`src/rtl/axis_frame_arbiter_if.sv`:
```
// AXI4-Stream video link: tuser marks start-of-frame, tlast marks end-of-line.
// The master drives payload and valid; the slave drives ready.
interface axis_frame_arbiter_if #(
   parameter int DSIZE = 24
);
   logic [DSIZE-1:0] tdata;
   logic             tvalid;
   logic             tready;
   logic             tuser;
   logic             tlast;

   modport master (output tdata, output tvalid, output tuser, output tlast, input tready);
   modport slave  (input tdata, input tvalid, input tuser, input tlast, output tready);
endinterface

```
`src/rtl/axis_frame_arbiter.sv`:
```
// Frame-atomic round-robin arbiter sharing one AXIS video output between two sources.
// Grants switch only at frame boundaries; ungranted non-SOF data is flushed while idle.
//
// state   | meaning
// IDLE    | no owner; drop non-SOF beats, hold SOF at the head, pick the next owner
// GRANTED | sel owns the output; zero-latency pass-through until lines_tgt EOLs
module axis_frame_arbiter #(
   parameter int DSIZE = 24,
   parameter int LSIZE = 12
) (
   input  logic                  clock,
   input  logic                  rst_n,
   input  logic                  enable,
   input  logic [LSIZE-1:0]      vactive,
   axis_frame_arbiter_if.slave   s0,
   axis_frame_arbiter_if.slave   s1,
   axis_frame_arbiter_if.master  m,
   output logic [1:0]            grant,
   output logic                  busy,
   output logic                  frame_done,
   output logic                  sof_err,
   output logic [15:0]           frame_cnt
);

   typedef enum logic {
      IDLE    = 1'b0,
      GRANTED = 1'b1
   } state_t;

   state_t           state, state_nxt;
   logic             sel, sel_nxt;
   logic             last_grant, last_grant_nxt;
   logic             first_beat, first_beat_nxt;
   logic             run;
   logic [LSIZE-1:0] line_cnt, line_cnt_nxt;
   logic [LSIZE-1:0] lines_tgt, lines_tgt_nxt;
   logic             frame_done_nxt, sof_err_nxt;
   logic [15:0]      frame_cnt_nxt;

   logic             req0, req1;
   logic [DSIZE-1:0] sel_data;
   logic             sel_valid, sel_user, sel_last;
   logic             beat, mid_sof, last_line;
   logic [LSIZE-1:0] cnt_base;

   assign req0      = s0.tvalid & s0.tuser & enable;
   assign req1      = s1.tvalid & s1.tuser & enable;
   assign sel_data  = sel ? s1.tdata  : s0.tdata;
   assign sel_valid = sel ? s1.tvalid : s0.tvalid;
   assign sel_user  = sel ? s1.tuser  : s0.tuser;
   assign sel_last  = sel ? s1.tlast  : s0.tlast;
   assign beat      = (state == GRANTED) & sel_valid & m.tready;
   assign mid_sof   = beat & sel_user & ~first_beat;
   // A mid-frame SOF restarts the line count, so its own EOL counts as line one.
   assign cnt_base  = mid_sof ? '0 : line_cnt;
   assign last_line = (cnt_base == lines_tgt - LSIZE'(1));

   always_ff @(posedge clock or negedge rst_n) begin
      if (!rst_n) begin
         state      <= IDLE;
         sel        <= 1'b0;
         last_grant <= 1'b1;
         first_beat <= 1'b0;
         run        <= 1'b0;
         line_cnt   <= '0;
         lines_tgt  <= LSIZE'(1);
         frame_done <= 1'b0;
         sof_err    <= 1'b0;
         frame_cnt  <= '0;
      end else begin
         state      <= state_nxt;
         sel        <= sel_nxt;
         last_grant <= last_grant_nxt;
         first_beat <= first_beat_nxt;
         run        <= 1'b1;
         line_cnt   <= line_cnt_nxt;
         lines_tgt  <= lines_tgt_nxt;
         frame_done <= frame_done_nxt;
         sof_err    <= sof_err_nxt;
         frame_cnt  <= frame_cnt_nxt;
      end
   end

   always_comb begin
      state_nxt      = state;
      sel_nxt        = sel;
      last_grant_nxt = last_grant;
      first_beat_nxt = first_beat;
      line_cnt_nxt   = line_cnt;
      lines_tgt_nxt  = lines_tgt;
      frame_done_nxt = 1'b0;
      sof_err_nxt    = 1'b0;
      frame_cnt_nxt  = frame_cnt;
      case (state)
         IDLE: begin
            if (req0 | req1) begin
               state_nxt      = GRANTED;
               sel_nxt        = (req0 & req1) ? ~last_grant : req1;
               lines_tgt_nxt  = (vactive == '0) ? LSIZE'(1) : vactive;
               line_cnt_nxt   = '0;
               first_beat_nxt = 1'b1;
            end
         end
         GRANTED: begin
            if (beat) begin
               first_beat_nxt = 1'b0;
               sof_err_nxt    = mid_sof;
               line_cnt_nxt   = cnt_base;
               if (sel_last) begin
                  if (last_line) begin
                     state_nxt      = IDLE;
                     last_grant_nxt = sel;
                     line_cnt_nxt   = '0;
                     frame_done_nxt = 1'b1;
                     frame_cnt_nxt  = frame_cnt + 16'd1;
                  end else begin
                     line_cnt_nxt = cnt_base + LSIZE'(1);
                  end
               end
            end
         end
         default: state_nxt = IDLE;
      endcase
   end

   // Payload and valid are muxed by sel only, never by m.tready.
   always_comb begin
      grant     = 2'b00;
      busy      = 1'b0;
      m.tdata   = sel_data;
      m.tuser   = sel_user;
      m.tlast   = sel_last;
      m.tvalid  = 1'b0;
      s0.tready = 1'b0;
      s1.tready = 1'b0;
      if (state == GRANTED) begin
         busy     = 1'b1;
         grant    = sel ? 2'b10 : 2'b01;
         m.tvalid = sel_valid;
         if (sel) s1.tready = m.tready;
         else     s0.tready = m.tready;
      end else begin
         s0.tready = run & s0.tvalid & ~s0.tuser;
         s1.tready = run & s1.tvalid & ~s1.tuser;
      end
   end

endmodule

```
`src/flat_wrapper.sv`:
```
// flat-port wrapper written by rule: the top's interface ports become plain ports
module axis_frame_arbiter_flat 
#(
   parameter int DSIZE = 24,
   parameter int LSIZE = 12
)
  (clock, rst_n, enable, vactive, grant, busy, frame_done, sof_err, frame_cnt, s0_tdata, s0_tvalid, s0_tuser, s0_tlast, s0_tready, s1_tdata, s1_tvalid, s1_tuser, s1_tlast, s1_tready, m_tdata, m_tvalid, m_tuser, m_tlast, m_tready);
  axis_frame_arbiter_if #(.DSIZE(DSIZE)) s0_i ();
  axis_frame_arbiter_if #(.DSIZE(DSIZE)) s1_i ();
  axis_frame_arbiter_if #(.DSIZE(DSIZE)) m_i ();
  input  logic clock;
  input  logic rst_n;
  input  logic enable;
  input  logic [LSIZE-1:0] vactive;
  output logic [1:0] grant;
  output logic busy;
  output logic frame_done;
  output logic sof_err;
  output logic [15:0] frame_cnt;
  input wire logic [$bits(s0_i.tdata)-1:0] s0_tdata;
  input wire logic [$bits(s0_i.tvalid)-1:0] s0_tvalid;
  input wire logic [$bits(s0_i.tuser)-1:0] s0_tuser;
  input wire logic [$bits(s0_i.tlast)-1:0] s0_tlast;
  output wire logic [$bits(s0_i.tready)-1:0] s0_tready;
  input wire logic [$bits(s1_i.tdata)-1:0] s1_tdata;
  input wire logic [$bits(s1_i.tvalid)-1:0] s1_tvalid;
  input wire logic [$bits(s1_i.tuser)-1:0] s1_tuser;
  input wire logic [$bits(s1_i.tlast)-1:0] s1_tlast;
  output wire logic [$bits(s1_i.tready)-1:0] s1_tready;
  output wire logic [$bits(m_i.tdata)-1:0] m_tdata;
  output wire logic [$bits(m_i.tvalid)-1:0] m_tvalid;
  output wire logic [$bits(m_i.tuser)-1:0] m_tuser;
  output wire logic [$bits(m_i.tlast)-1:0] m_tlast;
  input wire logic [$bits(m_i.tready)-1:0] m_tready;
  assign s0_i.tdata = s0_tdata;
  assign s0_i.tvalid = s0_tvalid;
  assign s0_i.tuser = s0_tuser;
  assign s0_i.tlast = s0_tlast;
  assign s0_tready = s0_i.tready;
  assign s1_i.tdata = s1_tdata;
  assign s1_i.tvalid = s1_tvalid;
  assign s1_i.tuser = s1_tuser;
  assign s1_i.tlast = s1_tlast;
  assign s1_tready = s1_i.tready;
  assign m_tdata = m_i.tdata;
  assign m_tvalid = m_i.tvalid;
  assign m_tuser = m_i.tuser;
  assign m_tlast = m_i.tlast;
  assign m_i.tready = m_tready;
  axis_frame_arbiter #(.DSIZE(DSIZE), .LSIZE(LSIZE)) u_core (.clock(clock), .rst_n(rst_n), .enable(enable), .vactive(vactive), .s0(s0_i), .s1(s1_i), .m(m_i), .grant(grant), .busy(busy), .frame_done(frame_done), .sof_err(sof_err), .frame_cnt(frame_cnt));
endmodule
```
`config.mk`:
```
export PLATFORM = ihp-sg13g2
export DESIGN_NAME = axis_frame_arbiter_flat
export DESIGN_NICKNAME = d
export VERILOG_FILES = /design/src/rtl/axis_frame_arbiter_if.sv /design/src/rtl/axis_frame_arbiter.sv /design/src/flat_wrapper.sv
export SDC_FILE = /design/constraint.sdc
export NUM_CORES = 1
export LEC_CHECK = 0
export BUFFER_PORTS_ARGS = -buffer_cell sg13g2_buf_2
export CAP_MARGIN = 20
export CORE_MARGIN = 25
export CORE_UTILIZATION = 35
export CTS_BUF_LIST = sg13g2_buf_2
export DETAILED_ROUTE_END_ITERATION = 8
export HOLD_SLACK_MARGIN = 0.12
export PLACE_DENSITY = 0.71
export SETUP_SLACK_MARGIN = 0.02
export SLEW_MARGIN = 10
export SYNTH_ARGS = -nofsm -noshare
export SYNTH_HDL_FRONTEND = slang
export SYNTH_SLANG_ARGS = --single-unit
```
`constraint.sdc`:
```
create_clock -name clock -period 4.8 [get_ports clock]
set_input_delay 0.48 -clock clock [delete_from_list [all_inputs] [get_ports clock]]
set_output_delay 0.48 -clock clock [all_outputs]
set_load 0.02 [all_outputs]
```
Word-level counts from Yosys, hierarchy flattened:

Index checks and enable logic that the tools add are counted.

* flip-flop bits (word level): 47
* bits in latches: 0
* bits in writable memories: 0
* memory bits (read-only): 0
* input port bits: 70
* output and inout port bits: 50
* memories kept: 0

* add/subtract/negate cells: 3
* multipliers: 0
* divide/modulo/power cells: 0
* order comparisons: 0
* equality and inequality tests: 3
* shifts and indexed selects: 0
* mux-type cells: 34
* bitwise logic cells: 19
* reductions and logical operators: 4

Operators by type and width (count)
* 2-to-1 mux 12 bit: 6
* 2-to-1 mux 24 bit: 1
* case mux 12 bit (2 select lines): 1
* 2-to-1 mux 1 bit: 22
* adder 16 x 1 -> 16 bit (second input constant): 1
* AND 1 bit: 13
* adder 12 x 1 -> 12 bit (second input constant): 1
* equality test 12 bit: 1
* logical NOT 12 bit: 1
* subtractor 12 x 1 -> 12 bit (second input constant): 1
* inverter 1 bit: 5
* 2-to-1 mux 2 bit: 2
* case mux 1 bit (2 select lines): 2
* AND reduction 2 bit: 2
* AND reduction 4 bit: 1
* != test 2 x 1 -> 1 bit (second input constant): 1
* != test 2 bit (second input constant): 1
* bitwise OR 1 bit: 1

Logic depth before layout (Yosys ltp):

Gate-level depths: netlist (run 1).

* word-level depth: 11
* gate-level depth with buffers: 12
* mapped depth without buffers: 10

Worst setup path after synthesis (run 1):

OpenSTA, ideal clock, no wires.

* kind: in2reg
* from: input port s1_tuser
* to: register u_core.frame_cnt[9]
* arrival time: 1.961 ns
* path slack: 2.713 ns
* stages on the path: 11
* path through: mux2_1 nand4_1 buf_2 and2_1 a221oi_1 o21ai_1 nor4_2 nand3_1 buf_4 nor3_2 xor2_1

* word-level cells in the longest chain between the ends: 6

RTL lines
* start, declared: RTL line flat_wrapper.sv:27 `input wire logic [$bits(s1_i.tuser)-1:0] s1_tuser;`
* 2-to-1 mux 1 bit: RTL line axis_frame_arbiter.sv:50 `assign sel_user = sel ? s1.tuser : s0.tuser;`
* AND 1 bit (2 in series): RTL line axis_frame_arbiter.sv:53 `assign mid_sof = beat & sel_user & ~first_beat;`
* 2-to-1 mux 12 bit: RTL line axis_frame_arbiter.sv:55 `assign cnt_base = mid_sof ? '0 : line_cnt;`
* equality test 12 bit: RTL line axis_frame_arbiter.sv:56 `assign last_line = (cnt_base == lines_tgt - LSIZE'(1));`
* AND reduction 4 bit (no source line)
* end signal, assigned: RTL line axis_frame_arbiter.sv:80 `frame_cnt <= frame_cnt_nxt;`
* end, declared: RTL line axis_frame_arbiter.sv:22 `output logic [15:0] frame_cnt`

Every way passes these cells.
A chain may end at the register's enable or synchronous reset.

Worst setup path after layout (run 1):

* from: register u_core.sel
* to: register u_core.frame_cnt[4]

* word-level cells in the longest chain between the ends: 8
* elaborated cells between the ends (all ways): 10
* those cells by class: eq/ne (1); mux (4); bitwise (4); reduce/logical (1)

RTL lines
* start, declared: RTL line axis_frame_arbiter.sv:31 `logic sel, sel_nxt;`
* start signal, assigned: RTL line axis_frame_arbiter.sv:72 `sel <= sel_nxt;`
* 2-to-1 mux 1 bit: RTL line axis_frame_arbiter.sv:49 `assign sel_valid = sel ? s1.tvalid : s0.tvalid;`
* AND 1 bit (2 in series): RTL line axis_frame_arbiter.sv:52 `assign beat = (state == GRANTED) & sel_valid & m.tready;`
* AND 1 bit (2 in series): RTL line axis_frame_arbiter.sv:53
* 2-to-1 mux 12 bit: RTL line axis_frame_arbiter.sv:55
* equality test 12 bit: RTL line axis_frame_arbiter.sv:56
* AND reduction 4 bit (no source line) *

Mark *: on every way between the ends. The rest lies on a longest branch, timed or not.

==> results of run 1 <==
routing by layer:
metal / track usage, % / vias to the layer above / part of all wire (%)
Metal1: - / 1496 / -
Metal2: 15.51 / 1297 / 56
Metal3: 9.236 / 51 / 42
Metal4: 0 / 0 / 1.8
Metal5: 0 / - / 0
final cells by class:
| cell class | instances | share of cell area (%) |
|---|---|---|
| clock buffers | 9 | 1.217 |
| inverters | 21 | 1.704 |
| clock inverters | 1 | 0.08112 |
| repair buffers | 137 | 18.04 |
| flip-flops and latches | 47 | 34.32 |
| tie cells | 1 | 0.1082 |
| multi-input cells | 258 | 44.54 |
power by group through the flow:
| stage | Clock [W] | Sequential (W) | Combinational (W) |
|---|---|---|---|
| global placement | 0 | 0.000626 | 0.000276 |
| finish | 0.000120 | 0.000616 | 0.000284 |
| CTS | 0.000123 | 0.000616 | 0.000282 |
| floorplan | 0 | 0.000614 | 0.000193 |
| detailed placement | 0 | 0.000627 | 0.000281 |
| global route | 0.000139 | 0.000621 | 0.000309 |
flip-flops by register name, indices dropped and copies added (netlist names):
signal             flops
u_core.lines_tgt      12
u_core.line_cnt       12
u_core.state           1
u_core.frame_cnt      16
u_core.first_beat      1
u_core.sel             1
u_core.last_grant      1
u_core.frame_done      1
u_core.sof_err         1
u_core.run             1
synth_stat cells (all sizes together):
| master | number | area, um2 |
|---|---|---|
| and2 | 17 | 154.2 |
| nand2 | 29 | 210.5 |
| nor2b | 16 | 148.8 |
| xnor2 | 14 | 203.2 |
| o21ai | 22 | 199.6 |
| nand3b | 5 | 63.50 |
| a21o | 1 | 12.70 |
| a221oi | 5 | 72.58 |
| nor2 | 15 | 108.9 |
| dfrbpq | 47 | 2302 |
| and3 | 2 | 25.40 |
| or2 | 2 | 18.14 |
| nand3 | 15 | 136.1 |
| and4 | 2 | 29.03 |
| mux4 | 1 | 38.10 |
| buf | 11 | 96.16 |
| a21oi | 14 | 127.0 |
| nand4 | 12 | 130.6 |
| xor2 | 12 | 174.2 |
| inv | 21 | 114.3 |
| nand2b | 9 | 81.65 |
| tiehi | 1 | 7.258 |
| a22oi | 6 | 65.09 |
| nor4 | 10 | 130.6 |
| nor3 | 6 | 83.46 |
| mux2 | 42 | 762.0 |
| or3 | 1 | 12.70 |
worst max-delay path by stage:
stage / startpoint / endpoint / slack [ns] / cells past startpoint
global route: u_core.sel / u_core.frame_cnt[4] / 1.93 / 12
floorplan: s1_tuser / u_core.frame_cnt[9] / 2.71 / 11
finish: u_core.sel / u_core.frame_cnt[4] / 2.17 / 12
detailed placement: s0_tuser / u_core.frame_cnt[4] / 2.09 / 12
CTS: u_core.sel / u_core.frame_cnt[4] / 2.15 / 12
global placement: s0_tuser / u_core.frame_cnt[9] / 2.21 / 12
metrics by stage:
step / cells / power, W / area (um2) / utilization, % / hold slack, ns
2_1_floorplan: 338 / 0.0008073 / 5509 / - / 0.2860
3_3_place_gp: 464 / 0.0009018 / 6623 / 43.87 / 0.2701
3_5_place_dp: 464 / 0.0009078 / 6623 / 43.87 / 0.2723
4_1_cts: 474 / 0.001022 / 6710 / 44.45 / 0.2884
5_1_grt: 474 / 0.001069 / 6710 / 44.45 / 0.3025
6_report: 474 / 0.001020 / 6710 / 44.45 / 0.2803
layout by cell type (no fill, tap or decap):
cell type / synthesis / final
sg13g2_and3_1: 2 / 2
sg13g2_xnor2_1: 14 / 14
sg13g2_nor3_1: 2 / 2
sg13g2_or3_1: 1 / 1
sg13g2_a22oi_1: 6 / 6
sg13g2_nor2b_2: 1 / 1
sg13g2_nor2_1: 15 / 15
sg13g2_and2_1: 17 / 17
sg13g2_buf_2: 1 / 128
sg13g2_dfrbpq_1: 47 / 47
sg13g2_mux2_1: 42 / 42
sg13g2_nor3_2: 4 / 4
sg13g2_nor4_1: 8 / 8
sg13g2_nand2_1: 29 / 29
sg13g2_xor2_1: 12 / 12
sg13g2_and4_1: 2 / 2
sg13g2_a21o_1: 1 / 1
sg13g2_buf_1: 8 / 18
sg13g2_tiehi: 1 / 1
sg13g2_nand4_1: 12 / 12
sg13g2_mux4_1: 1 / 1
sg13g2_or2_1: 2 / 2
sg13g2_a21oi_1: 14 / 14
sg13g2_o21ai_1: 22 / 22
sg13g2_inv_1: 21 / 22
sg13g2_nand3b_1: 5 / 5
sg13g2_a221oi_1: 5 / 5
sg13g2_nor2b_1: 15 / 15
sg13g2_nand2b_1: 9 / 9
sg13g2_nand3_1: 15 / 15
sg13g2_nor4_2: 2 / 2
cells by family (layout without fill, tap and decap cells):
family	Yosys count	after routing	synth area share [%]
DFF	47	47	41.80
AOI/OAI and AO/OA	48	48	8.659
other	1	1	0.1318
muxes	43	43	14.53
xor gates and xnor gates	26	26	6.851
and+or+nand+nor	141	141	24.21
buffers and inverters	32	168	3.821
==> results.txt, run 1 <==
For the pin with the worst max-slew slack, the measured transition is 0.3392 ns. The final layout contains 545 nets. Global routing used 6.013% of the available tracks.

The register cell area after layout is 2302 um2, and the floorplan row count is 32. The floorplan step defined a die boundary enclosing 30,780 um2. CTS built an H-tree with a depth of 3. Broken down by cell family, the worst path's largest delay share belongs to simple AND/OR/NAND/NOR gates. The share of total power dissipated in sequential elements is 60.4%.

Post-CTS timing repair inserted 0 buffers for setup. The worst clock skew came out at 0.01560 ns. Critical setup path kind: reg2reg.

Net switching is 26.12% of the power. Together, buffers and inverters on the worst path number 3. Area taken by multi-input logic gates: 2988 um2. The final clock period utilization by the worst path was 54.70%; the effective utilization at floorplan was 36.49%. In this design, the stage delay of the slowest critical-path cell is 0.36 ns. The logs give 1 for the count of synthesis-stage warnings from yosys and 408 for the synthesized netlist net count. The initial antenna violation count was 0. In this run, the number of DRC markers left after iteration 0 of detailed routing was 134. The routed layout has 2,844 vias. The tools report the worst voltage drop across the vdd grid as 1.844 mV. The core box area was 15,100 um2. The critical path goes through buf_1, mux2_1, nand4_1, buf_1, a21oi_1, a21o_1, nand4_1, nor4_2, nand3_1, buf_1, nor3_2, xnor2_1. The total overflow left after global routing is 0. Setup repair after global routing left no endpoint under its margin. In this run the deepest clock path goes through 2 buffers. Among all stages on the critical path, the largest delay is contributed by sg13g2_nand3_1.

The hold-critical path depth is 1, and the fraction of the yosys area taken by sequential cells is 41.80%. From left edge to right edge, the die measures 175.5 um. The filler cells instantiated in the layout total 956. The type of the most critical hold path was reg2reg. The logs give 27.8% for the power share of the combinational group and 9 for the pin count of the biggest net entering global routing. The synthesized netlist cell count is 338. Pre-CTS setup slack: 2.092 ns. The worst setup path is launched from a flip-flop.

The tools report the total Metal3 wirelength after detailed routing as 5775 um. TritonCTS built the clock tree. In this run the power spent charging and discharging nets is 0.0002664 W. Setup violations remaining at the end of the flow were counted as 0.

The clock share of power was 11.7%. Port buffering added 119 buffers. Clock latency on the worst-skew pair, taken at its later pin, is 0.26 ns. The first detailed-routing pass took 4 iterations.

Number of well taps: 0. In this run the critical register-to-register path is launched from u_core.sel. The average via count per standard cell is 6.000, and the internal power is 0.0007529 W. Category of the worst setup path capture point: a flip-flop.

The tools report the worst-case headroom to the max-slew limit as 86.47%. The setup slack on the worst flop-to-flop path was 2.17 ns. For the number of max-fanout violations in the final report, the log shows 0. Relative to the synthesized area, the layout overhead comes to 21.80%. For hold timing, the worst endpoint is u_core.frame_cnt[15]. In the final routing, the length of wire on Metal2 measures 7724 um. In this run the remaining antenna-violating nets after routing total 0. The tree is rooted in a sg13g2_buf_2. The die extent in y is 175.5 um, and the time the worst path needs with I/O delays and setup is 2.626 ns.

Origin of the worst min-delay path: u_core.frame_cnt[15]. At the worst endpoint, the required time is 4.93 ns. Among the stages of the critical path, the cell type that occurs most often is sg13g2_buf_1.

For the worst flop-to-flop path, the logic depth is 12. The destination of the worst register-to-register timing path is u_core.frame_cnt[4]. Highest achievable clock rate: 380.9 MHz. The run gives 0.6016 as the global placement routability congestion. Pin placement for this block handled 120 I/O pins. Clock-pin slew was measured on the worst setup and hold paths at 0.07 ns. The number of clock buffers added by TritonCTS is 9. For the leakage power, the log shows 548.4 nW. The tools report the final hold violation count as 0.

The routed design has 13,750 um of wire. Synthesis instantiated 32 different standard cells from the library. Each instance of the synthesized netlist takes up on average 16.30 um2.

The setup TNS after final layout came out at 0 ns. The run finished with clean final reports. The count of maximum capacitance violations is 0. Across all setup checks in the final design, the least slack found is 2.174 ns. The via count of the first global-routing pass was 3,009; the Metal4 wirelength from detailed routing was 244 um. Dividing total power by cell area gives a power density of 152.0 nW/um2.

The logs give 0 for the max-slew violation count and 11,580 um for the placed wire-length estimate. After detailed routing, the average wire length per cell comes to 29.00 um. Clock tree synthesis found a total of 47 sinks. At the worst endpoint, the arrival time is 2.75 ns.

Along the worst path, the maximum fanout reaches 8. The tools report the area of the mapped netlist as 5509 um2. Cells with a size suffix above 1 make up 28.48% of the layout.

The repair_antennas step left the layout with diodes totalling 0. The post-cts sizing count was 0; the post-route DRC violation count was 0. Number of hold buffers added after CTS: 0. The post-synthesis register bit count came out at 47.

The tools report the wire length of the first global-routing pass as 20,870 um.
(Power assumes the default switching activity.)
==> run 2, diff against run 1 <==
==> constraint.sdc (replaced) <==
create_clock -name clock -period 2.5 [get_ports clock]
set_input_delay 0.25 -clock clock [delete_from_list [all_inputs] [get_ports clock]]
set_output_delay 0.25 -clock clock [all_outputs]
set_load 0.02 [all_outputs]
==> run 2 against run 1 <==
  * Worst setup slack lost 1.9 ns
  * Hold slack lost 0.12 ns
  * Core utilization grew 0.30 points
  * Clock power grew 87%
  * Sequential power grew 92%
  * Clock skew shrank 0.011 ns
  * Power grew 91%
  * Final cell count grew 1.1%
  * Sequential share of layout area shrank 0.23 points
  * Clock-buffer cell count is the same
  * Critical path type unchanged
  * Highest routed layer unchanged
==> results.txt, run 2 (same netlist as run 1, synthesis figures left out) <==
The run finished with clean final reports. The Metal4 routing resource usage after global routing is 0.05775% (was 0%), and the wire length of the first global-routing pass is 20,380 um (was 20,870 um). The relative area change from synthesis to final layout was 22.63% (was 21.80%); the global placement routability congestion was 0.6062 (was 0.6016). For the wire length reported by the detailed router, the log shows 13,670 um (was 13,750 um). The buffer type at the clock tree root is sg13g2_buf_2 (unchanged). The measured slew at the worst slew-check pin was 0.5015 ns (was 0.3392 ns); the die extent in y was 175.5 um (unchanged).

For the layout net count, the log shows 550 (was 545). The Metal2 demand-to-capacity share in global routing was 15.07% (was 15.51%). The number of buffers inserted during clock tree synthesis was 9 (unchanged). The total routing usage reported by global routing was 5.877% (was 6.013%). The final clock period utilization by the worst path is 88.92% (was 54.70%). The most flop-heavy register is u_core.frame_cnt (unchanged).

The number of flip-flops in the largest register works out to 16 (unchanged). The violation count after the first detailed-route iteration was 132 (was 134). Number of well taps: 0 (unchanged). The highest achievable clock rate came out at 449.8 MHz (was 380.9 MHz). Worst-case headroom to the max-slew limit: 80.00% (was 86.47%). The leakage power came out at 554.8 nW (was 548.4 nW). The number of port buffers was 119 (unchanged); the final-report setup violation count was 0 (unchanged).

Commonest non-fill, non-tap cell in the layout: sg13g2_buf_2 (unchanged). The remaining global-route overflow is 0 (unchanged), and the layout cell share with drive strength beyond 1 is 28.18% (was 28.48%). The effective utilization at floorplan came out at 36.49% (unchanged). The number of primary I/O pins was 120 (unchanged). The run gives 2,803 (was 2,844) as the detailed-route via count. Regs by FF count: u_core.frame_cnt (16), u_core.line_cnt (12), u_core.lines_tgt (12) (unchanged). The category of the worst setup path launch point is a flip-flop (unchanged). The average via count per standard cell was 5.852 (was 6.000); the number of setup buffers added after CTS was 0 (unchanged). The logs give 0 ns (unchanged) for the setup TNS after final layout and 0.25 ns (was 0.26 ns) for the clock latency on the worst-skew pair. Floorplan row count: 32 (unchanged).

Setup repair after global routing left no endpoint under its margin. The power density of the placed cells came out at 288.7 nW/um2 (was 152.0 nW/um2). Most frequent cells in the layout: sg13g2_buf_2, sg13g2_dfrbpq_1, sg13g2_mux2_1 (unchanged). The post-route DRC violation count was 0 (unchanged); the number of levels the H-tree was split into was 3 (unchanged). The worst clock skew was 0.004467 ns (was 0.01560 ns). The run gives 0 (unchanged) as the post-cts sizing count. The via count of the first global-routing pass was 2,916 (was 3,009). The category of the worst setup path capture point was a flip-flop (unchanged). The clock transition time at the flip-flop clock pins of the worst setup and hold paths is 0.07 ns (about the same), and the number of max-fanout violations in the final report is 0 (unchanged). The area enclosed by the die boundary came out at 30,780 um2 (unchanged). The highest fanout seen on the critical path was 6 (was 8); the global routing Metal3 resource utilization was 9.045% (was 9.236%). Final hold violation count: 0 (unchanged). The die outline width is 175.5 um (unchanged), and the initial antenna violation count is 0 (unchanged). The max-slew violation count is 0 (unchanged). The time the worst path needs with I/O delays and setup was 2.223 ns (was 2.626 ns). The worst path required time came out at 2.63 ns (was 4.93 ns).

The placed wire-length estimate is 11,540 um (was 11,580 um). The maximum root-to-sink buffer count came out at 2 (unchanged). The antenna diode instance count is 0 (unchanged), and the pin count of the biggest net entering global routing is 9 (unchanged). The count of maximum capacitance violations came out at 0 (unchanged). The post-route total power was 0.001950 W (was 0.001020 W).

The post-detailed-route count of antenna-violating nets was 0 (unchanged). For the number of detailed-route iterations in the first pass, the log shows 4 (unchanged). The type of the most critical hold path is in2reg (was reg2reg). The arrival time of the worst setup path was 2.35 ns (was 2.75 ns); the sink count of the clock tree was 47 (unchanged). The worst voltage drop across the vdd grid came out at 2.507 mV (was 1.844 mV). The tools report the core box area as 15,100 um2 (unchanged). The routing layer with the top usage in global route is Metal2 (unchanged). The run gives 0 (unchanged) as the number of hold buffers added after CTS. The critical setup path kind is reg2reg (unchanged).

TritonCTS built the clock tree. The detailed-route wire length per cell is 28.54 um (was 29.00 um).
-- run 2: report_power, final --
part           switching (W)  total, W  internal [W]
Sequential         0.0000794   0.00118       0.00111
Combinational       0.000270  0.000540      0.000270
Clock               0.000152  0.000225     0.0000725
-- run 2: cell type report --
type / count / area [um2]
multi-input combinational: 258 / 2988
tie: 1 / 7.258
sequential: 47 / 2302
timing repair buffer: 142 / 1256
inverter: 21 / 114.3
clock buffer: 9 / 81.65
clock inverter: 1 / 5.443
fill: 917 / 8341
-- run 2: per-layer routing --
metal / part of all wire, % / routed length, um
Metal3: 41 / 5646
Metal5: 0 / 0
Metal2: 57 / 7747
Metal4: 2.0 / 278
-- run 2: path summary, 6_finish.rpt --
kind / from / to / slack (ns) / depth (start not counted)
setup / recovery: u_core.sel / u_core.frame_cnt[12] / 0.28 / 11
hold / removal: vactive[9] / u_core.lines_tgt[9] / 0.16 / 3
setup reg to reg: u_core.sel / u_core.frame_cnt[12] / 0.28 / 11
hold reg to reg: u_core.frame_cnt[15] / u_core.frame_cnt[15] / 0.29 / 1
max in group asynchronous: rst_n / u_core.frame_cnt[3] / 1.73 / 3
min in group asynchronous: rst_n / u_core.lines_tgt[10] / 0.22 / 1
-- run 2: worst max-delay path, cell delays in order (launching register included) --
cell and delay [ns]:
sg13g2_dfrbpq_1 0.23, sg13g2_mux2_1 0.19, sg13g2_nand4_1 0.21, sg13g2_buf_1 0.16
sg13g2_and2_1 0.13, sg13g2_a221oi_1 0.16, sg13g2_o21ai_1 0.09, sg13g2_nor4_2 0.21
sg13g2_nand3_1 0.30, sg13g2_buf_1 0.18, sg13g2_nor3_2 0.12, sg13g2_xnor2_1 0.11
-- run 2: per-stage QoR --
step / area (um2) / hold WS [ns] / setup WS [ns] / util, % / cells
after floorplan: 5509 / 0.2860 / 0.6118 / - / 338
after global placement: 6652 / 0.2737 / 0.3223 / 44.06 / 468
after detailed placement: 6652 / 0.2731 / 0.2340 / 44.06 / 468
after CTS: 6739 / 0.1381 / 0.2553 / 44.64 / 478
after global routing: 6755 / 0.1235 / 0.05296 / 44.75 / 479
final: 6755 / 0.1574 / 0.2770 / 44.75 / 479
==> run 3, diff against run 2 <==
--- a/config.mk
+++ b/config.mk
@@ -12,7 +12,6 @@
 export CTS_BUF_LIST = sg13g2_buf_2
 export DETAILED_ROUTE_END_ITERATION = 8
 export HOLD_SLACK_MARGIN = 0.12
-export PLACE_DENSITY = 0.71
 export SETUP_SLACK_MARGIN = 0.02
 export SLEW_MARGIN = 10
 export SYNTH_ARGS = -nofsm -noshare
==> run 3 against run 2 <==
  * Sequential share of layout area barely moved
  * Global-route usage about the same
  * Maximum frequency increased by 2.9%
  * Via count up 0.21%
  * Largest power group unchanged
  * Highest routed layer unchanged
==> results.txt, run 3 (same netlist as run 1, synthesis figures left out) <==
The run gives 0 (unchanged) as the post-cts sizing count. The placed wire-length estimate is 11,360 um (was 11,540 um). The flow ran to the end, and the final reports show no timing, DRC or antenna violations.

The die extent in y was 175.5 um (unchanged); the detailed-route via count was 2,809 (was 2,803). For the post-route DRC violation count, the log shows 0 (unchanged). The clock latency on the worst-skew pair was 0.26 ns (was 0.25 ns). The run gives 0.5435 (was 0.6062) as the global placement routability congestion. Setup repair after global routing left no endpoint under its margin. Type of the most critical hold path: in2reg (unchanged). The fill cell total of the finished layout was 949 (was 917). The relative area change from synthesis to final layout was 22.46% (was 22.63%). The critical setup path kind is reg2reg (unchanged). The commonest non-fill, non-tap cell in the layout is sg13g2_buf_2 (unchanged). The wire length of the first global-routing pass is 20,170 um (was 20,380 um), and the number of port buffers is 119 (unchanged).

The buffer type at the clock tree root was sg13g2_buf_2 (unchanged). The count of maximum capacitance violations was 0 (unchanged); the highest fanout seen on the critical path was 8 (was 6). The power density of the placed cells came out at 289.7 nW/um2 (was 288.7 nW/um2). The pin count of the biggest net entering global routing was 9 (unchanged); the total routing usage reported by global routing was 5.832% (was 5.877%).

The layout cell share with drive strength beyond 1 works out to 28.72% (was 28.18%). The detailed-route wire length per cell is 28.08 um (was 28.54 um). The average via count per standard cell works out to 5.889 (was 5.852).

TritonCTS built the clock tree. The number of well taps is 0 (unchanged), and the violation count after the first detailed-route iteration is 140 (was 132). The clock transition time at the flip-flop clock pins of the worst setup and hold paths is 0.07 ns (about the same), and the arrival time of the worst setup path is 2.30 ns (was 2.35 ns). The most flop-heavy register is u_core.frame_cnt (unchanged). The antenna diode instance count was 0 (unchanged); the highest achievable clock rate was 462.8 MHz (was 449.8 MHz). The number of flip-flops in the largest register was 16 (unchanged). The number of max-fanout violations in the final report was 0 (unchanged); the die outline width was 175.5 um (unchanged). The leakage power was 550.7 nW (was 554.8 nW); the wire length reported by the detailed router was 13,400 um (was 13,670 um).

Number of primary I/O pins: 120 (unchanged). The number of levels the H-tree was split into was 3 (unchanged). The category of the worst setup path capture point is a flip-flop (unchanged).

The max-slew violation count is 0 (unchanged). The post-detailed-route count of antenna-violating nets is 0 (unchanged). The sink count of the clock tree is 47 (unchanged). The floorplan row count came out at 32 (unchanged). Category of the worst setup path launch point: a flip-flop (unchanged). The worst path required time was 2.64 ns (was 2.63 ns). The logs give 85.99% (was 80.00%) for the worst-case headroom to the max-slew limit and 44.69% (was 44.75%) for the final design utilization. The maximum root-to-sink buffer count came out at 2 (unchanged). The run gives 0 ns (unchanged) as the setup TNS after final layout. The logs give 30,780 um2 (unchanged) for the area enclosed by the die boundary and 15,100 um2 (unchanged) for the core box area. The number of buffers inserted during clock tree synthesis was 9 (unchanged).

The measured slew at the worst slew-check pin is 0.3514 ns (was 0.5015 ns). Layout net count: 548 (was 550). The final hold violation count is 0 (unchanged). The tools report the via count of the first global-routing pass as 2,972 (was 2,916).

Regs by FF count: u_core.frame_cnt (16), u_core.line_cnt (12), u_core.lines_tgt (12) (unchanged). The post-route total power came out at 0.001955 W (was 0.001950 W). Most frequent cells in the layout: sg13g2_buf_2, sg13g2_dfrbpq_1, sg13g2_mux2_1 (unchanged). The number of detailed-route iterations in the first pass was 4 (unchanged). The initial antenna violation count came out at 0 (unchanged).

The remaining global-route overflow was 0 (unchanged). The effective utilization at floorplan came out at 36.49% (unchanged). The time the worst path needs with I/O delays and setup was 2.161 ns (was 2.223 ns). The logs give 0 (unchanged) for the final-report setup violation count and 3.043 mV (was 2.507 mV) for the worst voltage drop across the vdd grid. The final clock period utilization by the worst path is 86.43% (was 88.92%), and the worst clock skew is 0.01339 ns (was 0.004467 ns).
==> run 3: cell count changes in the layout (fill, tap and decap cells not counted) <==
cell | before | now
sg13g2_buf_1 | 22 | 19
sg13g2_buf_4 | 0 | 2
sg13g2_dlygate4sd3_1 | 1 | 0
==> run 3: worst max-delay path, cell delays in order, from the launching register on <==
cell and delay (ns):
sg13g2_dfrbpq_1 0.27, sg13g2_mux2_1 0.24, sg13g2_nand4_1 0.09, sg13g2_buf_1 0.17, sg13g2_buf_1 0.13, sg13g2_nand2_1 0.09
sg13g2_a221oi_1 0.16, sg13g2_o21ai_1 0.09, sg13g2_nor4_2 0.22, sg13g2_nand3_1 0.12, sg13g2_buf_4 0.12, sg13g2_nor4_1 0.20
sg13g2_xor2_1 0.14
==> run 3: power breakdown <==
group	switching, W	internal [W]
Clock	0.000155	0.0000726
Combinational	0.000273	0.000268
Sequential	0.0000797	0.00111
Total	0.000508	0.00145
==> run 3: layout make-up <==
class	instances	area [um2]	area share [%]
Clock buffer	9	81.65	1.210
Clock inverter	1	5.443	0.08069
Sequential cell	47	2302	34.13
Timing Repair Buffer	140	1246	18.48
Inverter	21	114.3	1.694
Tie cell	1	7.258	0.1076
Multi-Input combinational cell	258	2988	44.30
==> run 3: final timing paths <==
kind	end	startpoint	cells past startpoint	slack [ns]
worst min-delay path	u_core.lines_tgt[2]	vactive[2]	3	0.16
worst max-delay path	u_core.frame_cnt[14]	u_core.sel	12	0.34
worst min register to register	u_core.frame_cnt[15]	u_core.frame_cnt[15]	1	0.29
min in group asynchronous	u_core.line_cnt[3]	rst_n	1	0.22
worst max register to register	u_core.frame_cnt[14]	u_core.sel	12	0.34
max in group asynchronous	u_core.frame_cnt[3]	rst_n	3	1.73
==> run 3: layer usage <==
layer	global-route usage [%]	routed length [um]	share of wire (%)	up-vias
Metal2	15.45	7758	58	1269
Metal4	0	182	1.4	0
Metal3	8.640	5455	41	34
Metal5	0	0	0	-
Metal1	-	-	-	1506
==> run 3: what timing repair did <==
action	4_1_cts	5_1_grt
setup buffers	0	1
endpoints found under the setup margin	0	12
endpoints found under the hold margin	0	0
hold buffers	0	0
==> run 3: through the flow <==
stage | hold slack [ns] | std cells | worst slack (ns) | area [um2]
finish | 0.1594 | 477 | 0.3392 | 6746
global route | 0.1221 | 477 | 0.1235 | 6746
CTS | 0.1431 | 476 | 0.2495 | 6731
detailed placement | 0.2720 | 466 | 0.2563 | 6644
global placement | 0.2697 | 466 | 0.3379 | 6644
floorplan | 0.2860 | 338 | 0.6118 | 5509
